<file path="src/rtl/i2c_pkg.sv">
// i2c_pkg: types and constants shared by the I2C target and controller.
//   i2c_tgt_state_t      target FSM states
//   I2C_ACK / I2C_NACK   SDA level of the acknowledge bit
//   I2C_RW_BIT           position of R/W in the address byte (1 = read)
//   I2C_*_HZ, helpers    bus-speed constants common to both endpoints
package i2c_pkg;

    typedef enum logic [3:0] {
        ST_IDLE,
        ST_ADDR,
        ST_ADDR_ACK,
        ST_PTR,
        ST_WR_DATA,
        ST_WR_ACK,
        ST_RD_DATA,
        ST_RD_ACK,
        ST_IGNORE
    } i2c_tgt_state_t;

    localparam logic I2C_ACK  = 1'b0;
    localparam logic I2C_NACK = 1'b1;

    localparam int I2C_RW_BIT = 0;

    localparam int unsigned I2C_SYS_CLK_HZ       = 16_000_000;
    localparam int unsigned I2C_SCL_STD_HZ       = 100_000;
    localparam int unsigned I2C_SCL_FAST_HZ      = 400_000;
    // Shortest SCL high or low phase, in clk cycles, that the target resolves.
    localparam int unsigned I2C_MIN_PHASE_CYCLES = 6;

    // clk cycles in one SCL half period at the given bus rate.
    function automatic int unsigned i2c_half_period(input int unsigned scl_hz);
        return I2C_SYS_CLK_HZ / (2 * scl_hz);
    endfunction

endpackage

</file>
<file path="src/rtl/i2c_line_sync.sv">
// i2c_line_sync: brings raw SCL/SDA into the clk domain and decodes bus events.
//   clk, rst          system clock, synchronous active-high reset
//   i_scl, i_sda      raw pin levels
//   o_sda            synchronized SDA, aligned with the event pulses
//   o_scl_rise/fall  one-cycle SCL edge pulses
//   o_start/o_stop   one-cycle START (SDA falls, SCL high) / STOP (SDA rises, SCL high)
// Pin-to-pulse latency is SYNC_STAGES + 1 clk cycles.
module i2c_line_sync
    import i2c_pkg::*;
#(
    parameter int SYNC_STAGES = 2
) (
    input  logic clk,
    input  logic rst,
    input  logic i_scl,
    input  logic i_sda,
    output logic o_sda,
    output logic o_scl_rise,
    output logic o_scl_fall,
    output logic o_start,
    output logic o_stop
);

    // Fewer than two flops would not resolve metastability.
    localparam int STAGES = (SYNC_STAGES < 2) ? 2 : SYNC_STAGES;

    logic [STAGES-1:0] r_scl_sync;
    logic [STAGES-1:0] r_sda_sync;
    logic              r_scl_hist;
    logic              r_sda_hist;
    logic              r_scl_rise;
    logic              r_scl_fall;
    logic              r_start;
    logic              r_stop;

    logic w_scl;
    logic w_sda;

    assign w_scl = r_scl_sync[STAGES-1];
    assign w_sda = r_sda_sync[STAGES-1];

    always_ff @(posedge clk) begin
        if (rst) begin
            // Reset to the idle-bus level so leaving reset on a quiet bus makes no event.
            r_scl_sync <= '1;
            r_sda_sync <= '1;
            r_scl_hist <= 1'b1;
            r_sda_hist <= 1'b1;
            r_scl_rise <= 1'b0;
            r_scl_fall <= 1'b0;
            r_start    <= 1'b0;
            r_stop     <= 1'b0;
        end else begin
            // NOTE: non-blocking assignments let every flop here sample the pre-edge
            // value of its neighbour, which is what makes this a shift chain.
            r_scl_sync <= {r_scl_sync[STAGES-2:0], i_scl};
            r_sda_sync <= {r_sda_sync[STAGES-2:0], i_sda};
            r_scl_hist <= w_scl;
            r_sda_hist <= w_sda;
            r_scl_rise <= w_scl & ~r_scl_hist;
            r_scl_fall <= ~w_scl & r_scl_hist;
            // SCL must be high on both samples so an SDA edge coincident with an SCL edge is data.
            r_start    <= w_scl & r_scl_hist & ~w_sda &  r_sda_hist;
            r_stop     <= w_scl & r_scl_hist &  w_sda & ~r_sda_hist;
        end
    end

    // The history flop holds the SDA level the registered pulses were decoded from.
    assign o_sda      = r_sda_hist;
    assign o_scl_rise = r_scl_rise;
    assign o_scl_fall = r_scl_fall;
    assign o_start    = r_start;
    assign o_stop     = r_stop;

endmodule

</file>
<file path="src/rtl/i2c_target.sv">
// i2c_target: I2C target endpoint with a pointer-based 8-bit register port.
//   clk, rst     system clock, synchronous active-high reset
//   scl_i, sda_i raw bus pin levels
//   sda_oe       1 = pull SDA low, 0 = release
//   reg_addr     register pointer for the current access
//   reg_we       one-cycle write strobe, reg_wdata valid with it
//   reg_re       one-cycle read request; reg_rdata is captured on the next clk edge
//   busy         high from a matched address ACK until STOP, read NACK or mismatch
// The first byte after a write address loads the pointer; every data byte
// written or ACKed on read advances it with mod-256 wrap.
module i2c_target
    import i2c_pkg::*;
#(
    parameter logic [6:0] DEV_ADDR    = 7'h42,
    parameter int         SYNC_STAGES = 2
) (
    input  logic       clk,
    input  logic       rst,
    input  logic       scl_i,
    input  logic       sda_i,
    output logic       sda_oe,
    output logic [7:0] reg_addr,
    output logic       reg_we,
    output logic [7:0] reg_wdata,
    output logic       reg_re,
    input  logic [7:0] reg_rdata,
    output logic       busy
);

    logic w_sda;
    logic w_scl_rise;
    logic w_scl_fall;
    logic w_start;
    logic w_stop;

    i2c_line_sync #(
        .SYNC_STAGES (SYNC_STAGES)
    ) u_line_sync (
        .clk        (clk),
        .rst        (rst),
        .i_scl      (scl_i),
        .i_sda      (sda_i),
        .o_sda      (w_sda),
        .o_scl_rise (w_scl_rise),
        .o_scl_fall (w_scl_fall),
        .o_start    (w_start),
        .o_stop     (w_stop)
    );

    i2c_tgt_state_t r_state;
    i2c_tgt_state_t w_state_next;

    logic [3:0] r_bit_cnt;
    logic [7:0] r_shift;
    logic [7:0] r_ptr;
    logic       r_rw;
    logic       r_sda_oe;
    logic       r_busy;
    logic       r_reg_we;
    logic [7:0] r_reg_wdata;
    logic       r_load;      // reg_rdata is valid: load the shift register
    logic       r_drive;     // shift register loaded: put its MSB on SDA
    logic       r_rd_acked;  // controller ACKed the last read byte

    logic w_reg_re;
    logic w_byte_done;
    logic w_addr_match;

    assign w_byte_done  = (r_bit_cnt == 4'd8);
    assign w_addr_match = (r_shift[7:1] == DEV_ADDR);

    always_comb begin
        // NOTE: every output of this block gets a default first, so no path
        // leaves one unassigned and no latch is inferred.
        w_state_next = r_state;
        w_reg_re     = 1'b0;
        if (w_stop) begin
            w_state_next = ST_IDLE;
        end else if (w_start) begin
            w_state_next = ST_ADDR;
        end else begin
            unique case (r_state)
                ST_IDLE, ST_IGNORE: ;
                ST_ADDR:
                    if (w_scl_fall && w_byte_done)
                        w_state_next = w_addr_match ? ST_ADDR_ACK : ST_IGNORE;
                ST_ADDR_ACK:
                    if (w_scl_fall) begin
                        if (r_rw) begin
                            w_state_next = ST_RD_DATA;
                            w_reg_re     = 1'b1;
                        end else begin
                            w_state_next = ST_PTR;
                        end
                    end
                ST_PTR, ST_WR_DATA:
                    if (w_scl_fall && w_byte_done) w_state_next = ST_WR_ACK;
                ST_WR_ACK:
                    if (w_scl_fall) w_state_next = ST_WR_DATA;
                ST_RD_DATA:
                    if (w_scl_fall && w_byte_done) w_state_next = ST_RD_ACK;
                ST_RD_ACK:
                    if (w_scl_rise && (w_sda == I2C_NACK)) begin
                        w_state_next = ST_IGNORE;
                    end else if (w_scl_fall && r_rd_acked) begin
                        w_state_next = ST_RD_DATA;
                        w_reg_re     = 1'b1;
                    end
                default: w_state_next = ST_IDLE;
            endcase
        end
    end

    always_ff @(posedge clk) begin
        if (rst) begin
            r_state     <= ST_IDLE;
            r_bit_cnt   <= '0;
            r_shift     <= '0;
            r_ptr       <= '0;
            r_rw        <= 1'b0;
            r_sda_oe    <= 1'b0;
            r_busy      <= 1'b0;
            r_reg_we    <= 1'b0;
            r_reg_wdata <= '0;
            r_load      <= 1'b0;
            r_drive     <= 1'b0;
            r_rd_acked  <= 1'b0;
        end else begin
            r_state  <= w_state_next;
            r_reg_we <= 1'b0;
            r_load   <= w_reg_re;
            r_drive  <= r_load;
            // The pointer advances in the cycle after the write strobe was seen.
            if (r_reg_we) r_ptr <= r_ptr + 8'd1;

            if (w_stop) begin
                r_sda_oe   <= 1'b0;
                r_busy     <= 1'b0;
                r_bit_cnt  <= '0;
                r_rd_acked <= 1'b0;
                r_load     <= 1'b0;
                r_drive    <= 1'b0;
            end else if (w_start) begin
                // Repeated START: pointer and busy are kept for the next access.
                r_sda_oe   <= 1'b0;
                r_bit_cnt  <= '0;
                r_rd_acked <= 1'b0;
                r_load     <= 1'b0;
                r_drive    <= 1'b0;
            end else begin
                if (r_load) r_shift <= reg_rdata;
                if (r_drive) begin
                    r_sda_oe  <= ~r_shift[7];
                    r_shift   <= {r_shift[6:0], 1'b0};
                    r_bit_cnt <= 4'd1;
                end

                unique case (r_state)
                    ST_ADDR, ST_PTR, ST_WR_DATA: begin
                        if (w_scl_rise && !w_byte_done) begin
                            r_shift   <= {r_shift[6:0], w_sda};
                            r_bit_cnt <= r_bit_cnt + 4'd1;
                        end
                        if (w_scl_rise && (r_bit_cnt == 4'd7) && (r_state == ST_WR_DATA)) begin
                            r_reg_we    <= 1'b1;
                            r_reg_wdata <= {r_shift[6:0], w_sda};
                        end
                        // Byte decisions wait for SCL to fall, so a START/STOP in
                        // the 8th high phase still overrides them.
                        if (w_scl_fall && w_byte_done) begin
                            r_bit_cnt <= '0;
                            if (r_state == ST_ADDR) begin
                                if (w_addr_match) begin
                                    r_sda_oe <= 1'b1;
                                    r_busy   <= 1'b1;
                                    r_rw     <= r_shift[I2C_RW_BIT];
                                end else begin
                                    r_busy <= 1'b0;
                                end
                            end else begin
                                r_sda_oe <= 1'b1;
                                if (r_state == ST_PTR) r_ptr <= r_shift;
                            end
                        end
                    end
                    ST_ADDR_ACK, ST_WR_ACK: begin
                        if (w_scl_fall) begin
                            r_sda_oe  <= 1'b0;
                            r_bit_cnt <= '0;
                        end
                    end
                    ST_RD_DATA: begin
                        if (w_scl_fall) begin
                            if (w_byte_done) begin
                                r_sda_oe   <= 1'b0;
                                r_bit_cnt  <= '0;
                                r_rd_acked <= 1'b0;
                            end else begin
                                r_sda_oe  <= ~r_shift[7];
                                r_shift   <= {r_shift[6:0], 1'b0};
                                r_bit_cnt <= r_bit_cnt + 4'd1;
                            end
                        end
                    end
                    ST_RD_ACK: begin
                        if (w_scl_rise) begin
                            if (w_sda == I2C_ACK) begin
                                r_rd_acked <= 1'b1;
                                r_ptr      <= r_ptr + 8'd1;
                            end else begin
                                r_busy <= 1'b0;
                            end
                        end
                        if (w_scl_fall && r_rd_acked) r_rd_acked <= 1'b0;
                    end
                    default: r_sda_oe <= 1'b0;
                endcase
            end
        end
    end

    // Reset must free the bus in the cycle it is seen, not one edge later.
    assign sda_oe    = r_sda_oe & ~rst;
    assign reg_re    = w_reg_re & ~rst;
    assign reg_addr  = r_ptr;
    assign reg_we    = r_reg_we;
    assign reg_wdata = r_reg_wdata;
    assign busy      = r_busy;

endmodule

</file>
<file path="config.mk">
export PLATFORM = ihp-sg13g2
export DESIGN_NAME = i2c_target
export DESIGN_NICKNAME = d
export VERILOG_FILES = /design/src/rtl/i2c_pkg.sv /design/src/rtl/i2c_line_sync.sv /design/src/rtl/i2c_target.sv
export SDC_FILE = /design/constraint.sdc
export NUM_CORES = 1
export LEC_CHECK = 0
export BUFFER_PORTS_ARGS = -buffer_cell sg13g2_buf_4
export CAP_MARGIN = 25
export CELL_PAD_IN_SITES_DETAIL_PLACEMENT = 1
export CELL_PAD_IN_SITES_GLOBAL_PLACEMENT = 2
export CORE_MARGIN = 22
export CORE_UTILIZATION = 39
export DETAILED_ROUTE_END_ITERATION = 10
export PLACE_DENSITY = 0.84
export SYNTH_ARGS = -nofsm -noshare
export SYNTH_HDL_FRONTEND = slang
export SYNTH_SLANG_ARGS = --single-unit
</file>
<file path="constraint.sdc">
create_clock -name clk -period 1.6 [get_ports clk]
set_clock_uncertainty 0.15 [all_clocks]
set_input_delay 0.32 -clock clk [delete_from_list [all_inputs] [get_ports clk]]
set_output_delay 0.32 -clock clk [all_outputs]
set_load 0.02 [all_outputs]
</file>
==> summary.txt, run 1 <==
status -> finished, final reports clean
wl on Metal2 -> 6633 um
Pleak -> 383.9 nW
Tapcells -> 0
Slew headroom -> 86.58%
CTS H-tree lvls -> 3
Area after DPL -> 0.006267 mm2
ANT nets after route -> 0
Switching Power -> 373.5 uW
CTS root buffer -> buf_4
Tcrit/Tclk final -> 99.38%
GRT Util Overall -> 6.530%
Worst Setup SP -> r_state[3]
WL/cell -> 25.78 um
gr ovfl total -> 0
Register Area -> 0.002408 mm2
Avg Cell Area, Syn -> 15.63 um2
most frequent cells in the layout -> 65 x buf_1, 49 x tiehi, 45 x dfrbpq_1
CTS tree -> built
post-route setup slack -> 0.009957 ns
WL Metal4 -> 461 um
unrepaired setup endpoints after global routing -> true
Yosys reg bits -> 49
multi-input logic area -> 0.002694 mm2
Pre-antenna DRT Iters -> 4
Worst EP required -> 1.13 ns
Clk pin slew, worst setup/hold paths -> 0.07 ns
row count -> 30
Ports -> 32
DIE HEIGHT -> 161.4 um
Post-route DRC -> 0
critical path class -> reg -> out
pwr dens -> 333.9 mW/mm2
largest net degree at the start of global routing -> 9
Sink Count -> 49
ys flop type -> dfrbpq_1
worst slack at placement -> -0.003032 ns
worst-skew pair later-pin latency -> 0.25 ns
Crit path largest cell delay -> 0.22 ns
reg-to-reg startpoint -> r_state[1]
post-synthesis sequential area ratio -> 44.64%
drt total wl -> 12,910 um
CP Capture Type -> primary output
fill count -> 958
worst-margin pin slew -> 0.3364 ns
power share of the sequential group -> 72.5%
most common cell after layout, fill and taps aside -> buf_1
drt first-iter violations -> 165
Starting Density -> 40.49%
vias per inst -> 5.810
Final Net Count -> 508
CTS Buffer Depth -> 2
WL Metal3 -> 5819 um
Peak Freq -> 628.9 MHz
RePlAce Congestion -> 0.4985
Synth Instances -> 344
antenna violations before repair -> 0
Core Area -> 0.01328 mm2
first-pass GRT wire length -> 19,470 um
PnR Total Power -> 2.276 mW
diodes inserted -> 0
minimum clock period -> 1.590 ns
vias in the first global route -> 2,991
Comb pwr share -> 4.2%
critical path launch point type -> flip-flop
number of distinct library cells after synthesis -> 37
Die ar. -> 0.02606 mm2
Worst IR Drop VDD -> 4.176 mV
worst-path fanout max -> 4
vias -> 2,911
cells along the critical path -> buf_1 -> nor2_2 -> nand3_1 -> a21oi_2 -> buf_8
Die X -> 161.4 um
CP max-delay cell -> dfrbpq_2
max-fanout violation count -> 0
hpwl dp -> 9374 um
mapped cell area -> 0.005378 mm2
Yosys warnings -> 1
Final Hold Viols -> 0
Num CTS Buffers -> 9
min-delay src -> rst
Clk pwr share -> 23.3%
# port buffers -> 31
fin area -> 0.006815 mm2
critical path arrival -> 1.12 ns
Slew Limit Fails -> 0
Layout area overhead -> 26.72%
switching power share of the total -> 16.41%
internal power -> 1.902 mW
share of layout cells above drive strength 1 -> 15.37%
Final Setup Violations -> 0
Max Cap Violations -> 0
Hold Path Class -> in -> reg
[layout make-up]
class | instances | area share (%)
clock buffers | 9 | 1.917
clock inverters | 7 | 0.5591
inverters | 17 | 1.384
multi-input cells | 260 | 39.54
flip-flops and latches | 49 | 35.33
tie cells | 49 | 5.218
repair buffers | 110 | 16.05
[synth_stat cells, types with 3 or more instances]
master	number	area [um2]
dfrbpq_1	49	2400
nor3_1	26	235.9
nor2b_1	24	217.7
o21ai_1	24	217.7
nand2_1	23	166.9
nor2_1	22	159.7
inv_1	16	87.09
nand3_1	15	136.1
a21oi_1	14	127.0
a22oi_1	12	130.2
or2_1	12	108.9
xnor2_1	12	174.2
mux2_1	11	199.6
nor4_1	10	108.9
a21o_1	7	88.91
a221oi_1	7	101.6
xor2_1	6	87.09
and2_1	5	45.36
buf_1	5	36.29
buf_2	5	45.36
buf_4	4	58.06
nand2b_1	4	36.29
nand3b_1	4	50.80
nand4_1	4	43.55
nor2_2	4	43.55
buf_8	3	70.76
or3_1	3	38.10
[layer usage]
| layer | up-vias | GRT usage, % | part of all wire [%] |
|---|---|---|---|
| Metal5 | - | 0 | 0 |
| Metal1 | 1505 | - | - |
| Metal4 | 0 | 0.1929 | 3.6 |
| Metal2 | 1322 | 15.92 | 51 |
| Metal3 | 84 | 10.61 | 45 |
[per-stage QoR]
| stage | setup TNS, ns | util, % | instances | hold slack [ns] |
|---|---|---|---|---|
| floorplan | 0 | - | 392 | 0.09480 |
| global placement | 0 | 47.19 | 446 | 0.1064 |
| detailed placement | -0.003032 | 47.19 | 446 | 0.1056 |
| CTS | 0 | 49.39 | 474 | 0.1032 |
| global route | -0.2586 | 51.31 | 501 | 0.08681 |
| finish | 0 | 51.31 | 501 | 0.1093 |
[power by group through the flow]
stage,Clock (mW),Combinational (mW),Sequential [mW]
after global routing,0.596,0.107,1.65
after detailed placement,0,0.0880,1.67
after floorplan,0,0.0554,1.67
final,0.530,0.0959,1.65
after global placement,0,0.0877,1.67
after CTS,0.545,0.0894,1.65
[timing repair]
item                       4_1_cts  5_1_grt
setup endpoints to repair        7       21
gates resized for setup          8       11
setup buffers                   12       29
pin swaps                        3        7
hold buffers                     0        0
[flip-flops by register name, summed over array words and instances (netlist names), 2 cells and up]
name	count
r_shift	8
reg_addr	8
reg_wdata	8
r_bit_cnt	4
r_state	4
u_line_sync.r_scl_sync	2
u_line_sync.r_sda_sync	2
[critical path, delay by kind of cell, from the launching register on]
family / cells / cell delay, ns
buffers and inverters: 2 / 0.21
AOI/OAI and AO/OA: 1 / 0.12
DFF: 1 / 0.22
and+or+nand+nor: 2 / 0.32
[logic make-up (layout without fill, tap and decap cells)]
logic type	Yosys count	in the layout	share of synthesized area (%)
mux	11	11	3.712
simple gates	166	166	28.34
compound gates	65	65	12.64
xor+xnor	18	18	4.859
buf+inv	34	143	5.668
other cells	1	49	0.1350
flops	49	49	44.64
[final timing paths]
kind | cells past startpoint | slack (ns) | to
worst max register to register | 7 | 0.04 | r_rw
worst min-delay path | 2 | 0.11 | reg_wdata[0]
worst min register to register | 1 | 0.12 | u_line_sync.o_stop
worst max-delay path | 5 | 0.01 | reg_re
No activity file was read; power rests on OpenSTA's default activity.
==> inputs of run 2 (changes only) <==
--- a/config.mk
+++ b/config.mk
@@ -10,9 +10,10 @@
 export CELL_PAD_IN_SITES_DETAIL_PLACEMENT = 1
 export CELL_PAD_IN_SITES_GLOBAL_PLACEMENT = 2
 export CORE_MARGIN = 22
-export CORE_UTILIZATION = 39
+export CORE_UTILIZATION = 43
 export DETAILED_ROUTE_END_ITERATION = 10
-export PLACE_DENSITY = 0.84
+export PLACE_DENSITY = 0.91
 export SYNTH_ARGS = -nofsm -noshare
 export SYNTH_HDL_FRONTEND = slang
+export SYNTH_HIERARCHICAL = 1
 export SYNTH_SLANG_ARGS = --single-unit
==> constraint.sdc (replaced) <==
create_clock -name clk -period 2 [get_ports clk]
set_clock_uncertainty 0.15 [all_clocks]
set_input_delay 0.4 -clock clk [delete_from_list [all_inputs] [get_ports clk]]
set_output_delay 0.4 -clock clk [all_outputs]
set_load 0.02 [all_outputs]
==> summary.txt, run 2 <==
Worst IR Drop VDD -> 7.035 mV
post-synthesis sequential area ratio -> 37.75%
reg-to-reg startpoint -> r_state[1]
Final TNS setup -> 0 ns
pwr dens -> 259.9 mW/mm2
gr ovfl total -> 0
critical path class -> reg -> out
CP Capture Type -> primary output
Sink Count -> 49
Synth area leader -> dfrbpq_1
Synth Instances -> 430
antenna violations before repair -> 0
Ports -> 32
logic depth of the worst setup path including buffers -> 5
Worst Setup SP -> r_state[1]
Final Net Count -> 524
hold path depth -> 1
Starting Density -> 44.69%
Num CTS Buffers -> 9
Layout area overhead -> 10.73%
min-delay src -> u_line_sync/r_sda_sync[1]
Slew Limit Fails -> 0
ANT nets after route -> 0
share of layout cells above drive strength 1 -> 12.57%
Tapcells -> 0
max-fanout violation count -> 0
critical path launch point type -> flip-flop
Max Cap Violations -> 0
unrepaired setup endpoints after global routing -> false
Die ar. -> 0.02743 mm2
diodes inserted -> 0
CP max-delay cell -> dfrbpq_1
Clk pin slew, worst setup/hold paths -> 0.05 ns
post-synth top area share -> 37.75%
Pre-antenna DRT Iters -> 4
Hold Path Class -> reg -> reg
RePlAce Congestion -> 0.4890
Final Setup Violations -> 0
CTS tree -> built
Post-CTS Setup Inserts -> 0
first-pass GRT wire length -> 22,840 um
synth top area cells -> dfrbpq_1 38%, nand2_1 5.0%, o21ai_1 4.6%
vias per inst -> 6.321
Yosys warnings -> 4
GRT Util Overall -> 7.131%
Yosys reg bits -> 49
Core Area -> 0.01423 mm2
number of distinct library cells after synthesis -> 40
Pleak -> 425.1 nW
most common cell in the netlist -> dfrbpq_1
minimum clock period -> 1.837 ns
Tcrit/Tclk final -> 91.86%
Peak Freq -> 544.3 MHz
CTS Hold Bufs -> 0
Slew headroom -> 85.37%
R2R depth -> 7
DIE HEIGHT -> 165.6 um
worst-margin pin slew -> 0.3667 ns
Bufs and invs on worst path -> 1
row count -> 31
drt total wl -> 14,420 um
Worst EP required -> 1.45 ns
critical path arrival -> 1.29 ns
largest net degree at the start of global routing -> 9
drt first-iter violations -> 234
WL/cell -> 27.89 um
hpwl dp -> 11,490 um
cells along the critical path -> nand2_1 -> nor3_2 -> a22oi_1 -> nor3_1 -> buf_4
CTS Buffer Depth -> 2
mapped cell area -> 0.006359 mm2
PnR Total Power -> 1.830 mW
Final Hold Viols -> 0
top post-synthesis cells by count -> 49 x dfrbpq_1, 44 x nand2_1, 32 x o21ai_1
vias -> 3,268
worst-path fanout max -> 8
Crit path largest cell delay -> 0.29 ns
# port buffers -> 31
CTS H-tree lvls -> 3
status -> finished, final reports clean
most frequent cells in the layout -> 49 x dfrbpq_1, 49 x tiehi, 44 x nand2_1
Avg Cell Area, Syn -> 14.79 um2
Post-route DRC -> 0
crit-path leading delay family -> simple AND/OR/NAND/NOR gates
worst-skew pair later-pin latency -> 0.25 ns
CTS root buffer -> buf_4
Die X -> 165.6 um
vias in the first global route -> 3,449
ys flop type -> dfrbpq_1
## run 2: changes by cell type in the layout (fill, tap and decap cells not counted), sizes merged, moves of 6 or more
cell	before	now
and2	6	12
o21ai	24	32
nand2b	5	12
nor3	26	18
nand2	24	44
nor2b	25	16
a21oi	15	27
buf	119	70
inv	24	33
a221oi	7	18
nand4	4	13
## run 2: worst paths after layout
kind                         endpoint  slack [ns]
hold reg to reg   u_line_sync/o_start        0.13
setup / recovery               reg_re        0.16
hold / removal    u_line_sync/o_start        0.13
setup reg to reg           r_shift[0]        0.35
## run 2: power breakdown
group / switching, mW / internal (mW)
registers: 0.00651 / 1.32
clock network: 0.238 / 0.177
logic: 0.0608 / 0.0311
## run 2: cell type report
cell class                 count  area, um2
clock buffer                   9      130.6
inverter                      26      143.3
fill                        1037       7189
tie                           49      355.6
timing repair buffer          61      667.7
sequential                    49       2400
multi-input combinational    316       3306
clock inverter                 7      38.10
## run 2: worst register-to-register path, stage by stage, from the launching register on
cell      delay [ns]
dfrbpq_1        0.26
buf_1           0.17
nor2_2          0.16
a21oi_2         0.12
buf_1           0.16
nor2_1          0.18
a21oi_1         0.14
a221oi_1        0.16
## run 2: per-layer routing
metal	routed length [um]	track usage, %	up-vias
Metal5	36	0	-
Metal4	475	0.03252	2
Metal3	5982	10.68	69
Metal2	7924	18.78	1535
Metal1	-	-	1662
## run 2: per-stage QoR
step / instances / util, % / area [um2] / setup slack (ns) / hold slack (ns)
6_report: 517 / 49.48 / 7042 / 0.1629 / 0.1325
2_1_floorplan: 477 / - / 6701 / 0.4298 / 0.09527
4_1_cts: 517 / 49.46 / 7038 / 0.1025 / 0.1358
3_5_place_dp: 501 / 48.27 / 6869 / 0.3866 / 0.1173
5_1_grt: 517 / 49.48 / 7042 / 0.03224 / 0.1613
3_3_place_gp: 501 / 48.27 / 6869 / 0.4044 / 0.1083
## run 2: timing repair
action,CTS,global route
endpoints found under the hold margin,0,0
endpoints found under the setup margin,0,1
gates resized for setup,0,1
## run 2: cell families after synthesis
group / after synthesis / share of synthesized area, %
and+or+nand+nor: 197 / 29.50
muxes: 15 / 4.308
other: 2 / 0.2283
xor gates and xnor gates: 12 / 2.739
DFF: 49 / 37.75
AOI/OAI and AO/OA: 92 / 15.37
buffers and inverters: 63 / 10.10
==> inputs of run 3 (changes only) <==
==> constraint.sdc (replaced) <==
create_clock -name clk -period 2.2 [get_ports clk]
set_clock_uncertainty 0.15 [all_clocks]
set_input_delay 0.44 -clock clk [delete_from_list [all_inputs] [get_ports clk]]
set_output_delay 0.44 -clock clk [all_outputs]
set_load 0.02 [all_outputs]
==> summary.txt, run 3 (same netlist as run 2, synthesis figures left out) <==
CTS tree -> built
Crit path largest cell delay -> 0.26 ns
Die ar. -> 0.02743 mm2
setup slack, reg-to-reg -> 0.44 ns
Switching Power -> 282.6 uW
ANT nets after route -> 0
most frequent cells in the layout -> 49 x dfrbpq_1, 49 x tiehi, 44 x nand2_1
CTS H-tree lvls -> 3
Comb pwr share -> 4.9%
Sink Count -> 49
cells along the critical path -> buf_1 -> nor2_1 -> nor2b_1 -> a22oi_1 -> nor3_1 -> buf_4
Final Setup Violations -> 0
WL/cell -> 28.06 um
RePlAce Congestion -> 0.4874
drt total wl -> 14,450 um
Tapcells -> 0
Max Cap Violations -> 0
worst-path fanout max -> 8
Slew Limit Fails -> 0
post-route setup slack -> 0.2453 ns
critical path class -> reg -> out
Worst EP required -> 1.61 ns
internal power -> 1.385 mW
pwr dens -> 237.5 mW/mm2
largest net degree at the start of global routing -> 9
DIE HEIGHT -> 165.6 um
final hold slack -> 0.1241 ns
Hold Path Class -> reg -> reg
Placed Cells -> 499
worst slack at placement -> 0.4828 ns
CP max-delay cell -> dfrbpq_1
critical path arrival -> 1.36 ns
# port buffers -> 31
power share of the sequential group -> 72.1%
worst-margin pin slew -> 0.4958 ns
cts repair resizes -> 0
Num CTS Buffers -> 9
Worst Setup SP -> r_state[3]
Worst IR Drop VDD -> 2.914 mV
row count -> 31
gr ovfl total -> 0
Final Hold Viols -> 0
Clk pin slew, worst setup/hold paths -> 0.05 ns
switching power share of the total -> 16.94%
GRT Util Overall -> 7.021%
R2R depth -> 7
fin area -> 0.007025 mm2
worst-skew pair later-pin latency -> 0.23 ns
Clk pwr share -> 23.0%
Slew headroom -> 80.23%
vias -> 3,258
Final Net Count -> 522
Core Area -> 0.01423 mm2
CTS root buffer -> buf_4
Area after DPL -> 0.006857 mm2
unrepaired setup endpoints after global routing -> false
share of layout cells above drive strength 1 -> 12.62%
critical path launch point type -> flip-flop
crit path to -> reg_re
hpwl dp -> 11,350 um
Final TNS setup -> 0 ns
status -> finished, final reports clean
Pleak -> 426.1 nW
vias in the first global route -> 3,386
minimum clock period -> 1.955 ns
RR Endpoint -> r_shift[6]
antenna violations before repair -> 0
CTS Buffer Depth -> 2
Die X -> 165.6 um
CTS Hold Bufs -> 0
CP Capture Type -> primary output
reg-to-reg startpoint -> r_state[2]
first-pass GRT wire length -> 22,680 um
Pre-antenna DRT Iters -> 4
diodes inserted -> 0
max-fanout violation count -> 0
Peak Freq -> 511.6 MHz
Tcrit/Tclk final -> 88.85%
Ports -> 32
Post-CTS Setup Inserts -> 0
drt first-iter violations -> 230
Starting Density -> 44.69%
Layout area overhead -> 10.47%
min-delay src -> u_line_sync/r_sda_sync[1]
Finished Layout Cells -> 515
Post-route DRC -> 0
vias per inst -> 6.326
run 3: changes by cell type in the layout (fill, tap and decap cells not counted), sizes merged:
cell / previous run / this run
buf: 70 / 68
run 3: per-layer routing:
layer | global-route usage, % | wire length, um
Metal4 | 0.06504 | 632
Metal5 | 0 | 0
Metal2 | 18.68 | 7832
Metal3 | 10.35 | 5987
run 3: worst min path at each step:
| stage | end | cells past startpoint |
|---|---|---|
| detailed placement | u_line_sync/o_scl_rise | 1 |
| global route | u_line_sync/o_scl_rise | 1 |
| CTS | u_line_sync/o_start | 1 |
| floorplan | u_line_sync/o_scl_rise | 1 |
| finish | u_line_sync/o_start | 1 |
| global placement | u_line_sync/o_start | 1 |
run 3: critical path, delay by kind of cell (launching register included):
family,cells,cell delay [ns]
AOI/OAI and AO/OA,1,0.10
buffers and inverters,2,0.29
DFF,1,0.26
and+or+nand+nor,3,0.48
run 3: area by class of cell:
class / count / area [um2]
fillers: 1042 / 7205
multi-input cells: 316 / 3302
flip-flops and latches: 49 / 2400
repair buffers: 59 / 655.0
tie cells: 49 / 355.6
inverters: 26 / 143.3
clock buffers: 9 / 130.6
clock inverters: 7 / 38.10
run 3: through the flow:
step,util (%),total power [mW]
finish,49.37,1.668
global route,49.37,1.726
CTS,49.37,1.680
detailed placement,48.18,1.300
global placement,48.18,1.299
floorplan,-,1.275
run 3: power by group through the flow:
stage / combinational, mW / sequential [mW] / clock (mW)
6_report: 0.0821 / 1.20 / 0.384
5_1_grt: 0.0907 / 1.20 / 0.435
4_1_cts: 0.0797 / 1.20 / 0.399
3_5_place_dp: 0.0792 / 1.22 / 0
3_3_place_gp: 0.0782 / 1.22 / 0
2_1_floorplan: 0.0581 / 1.22 / 0
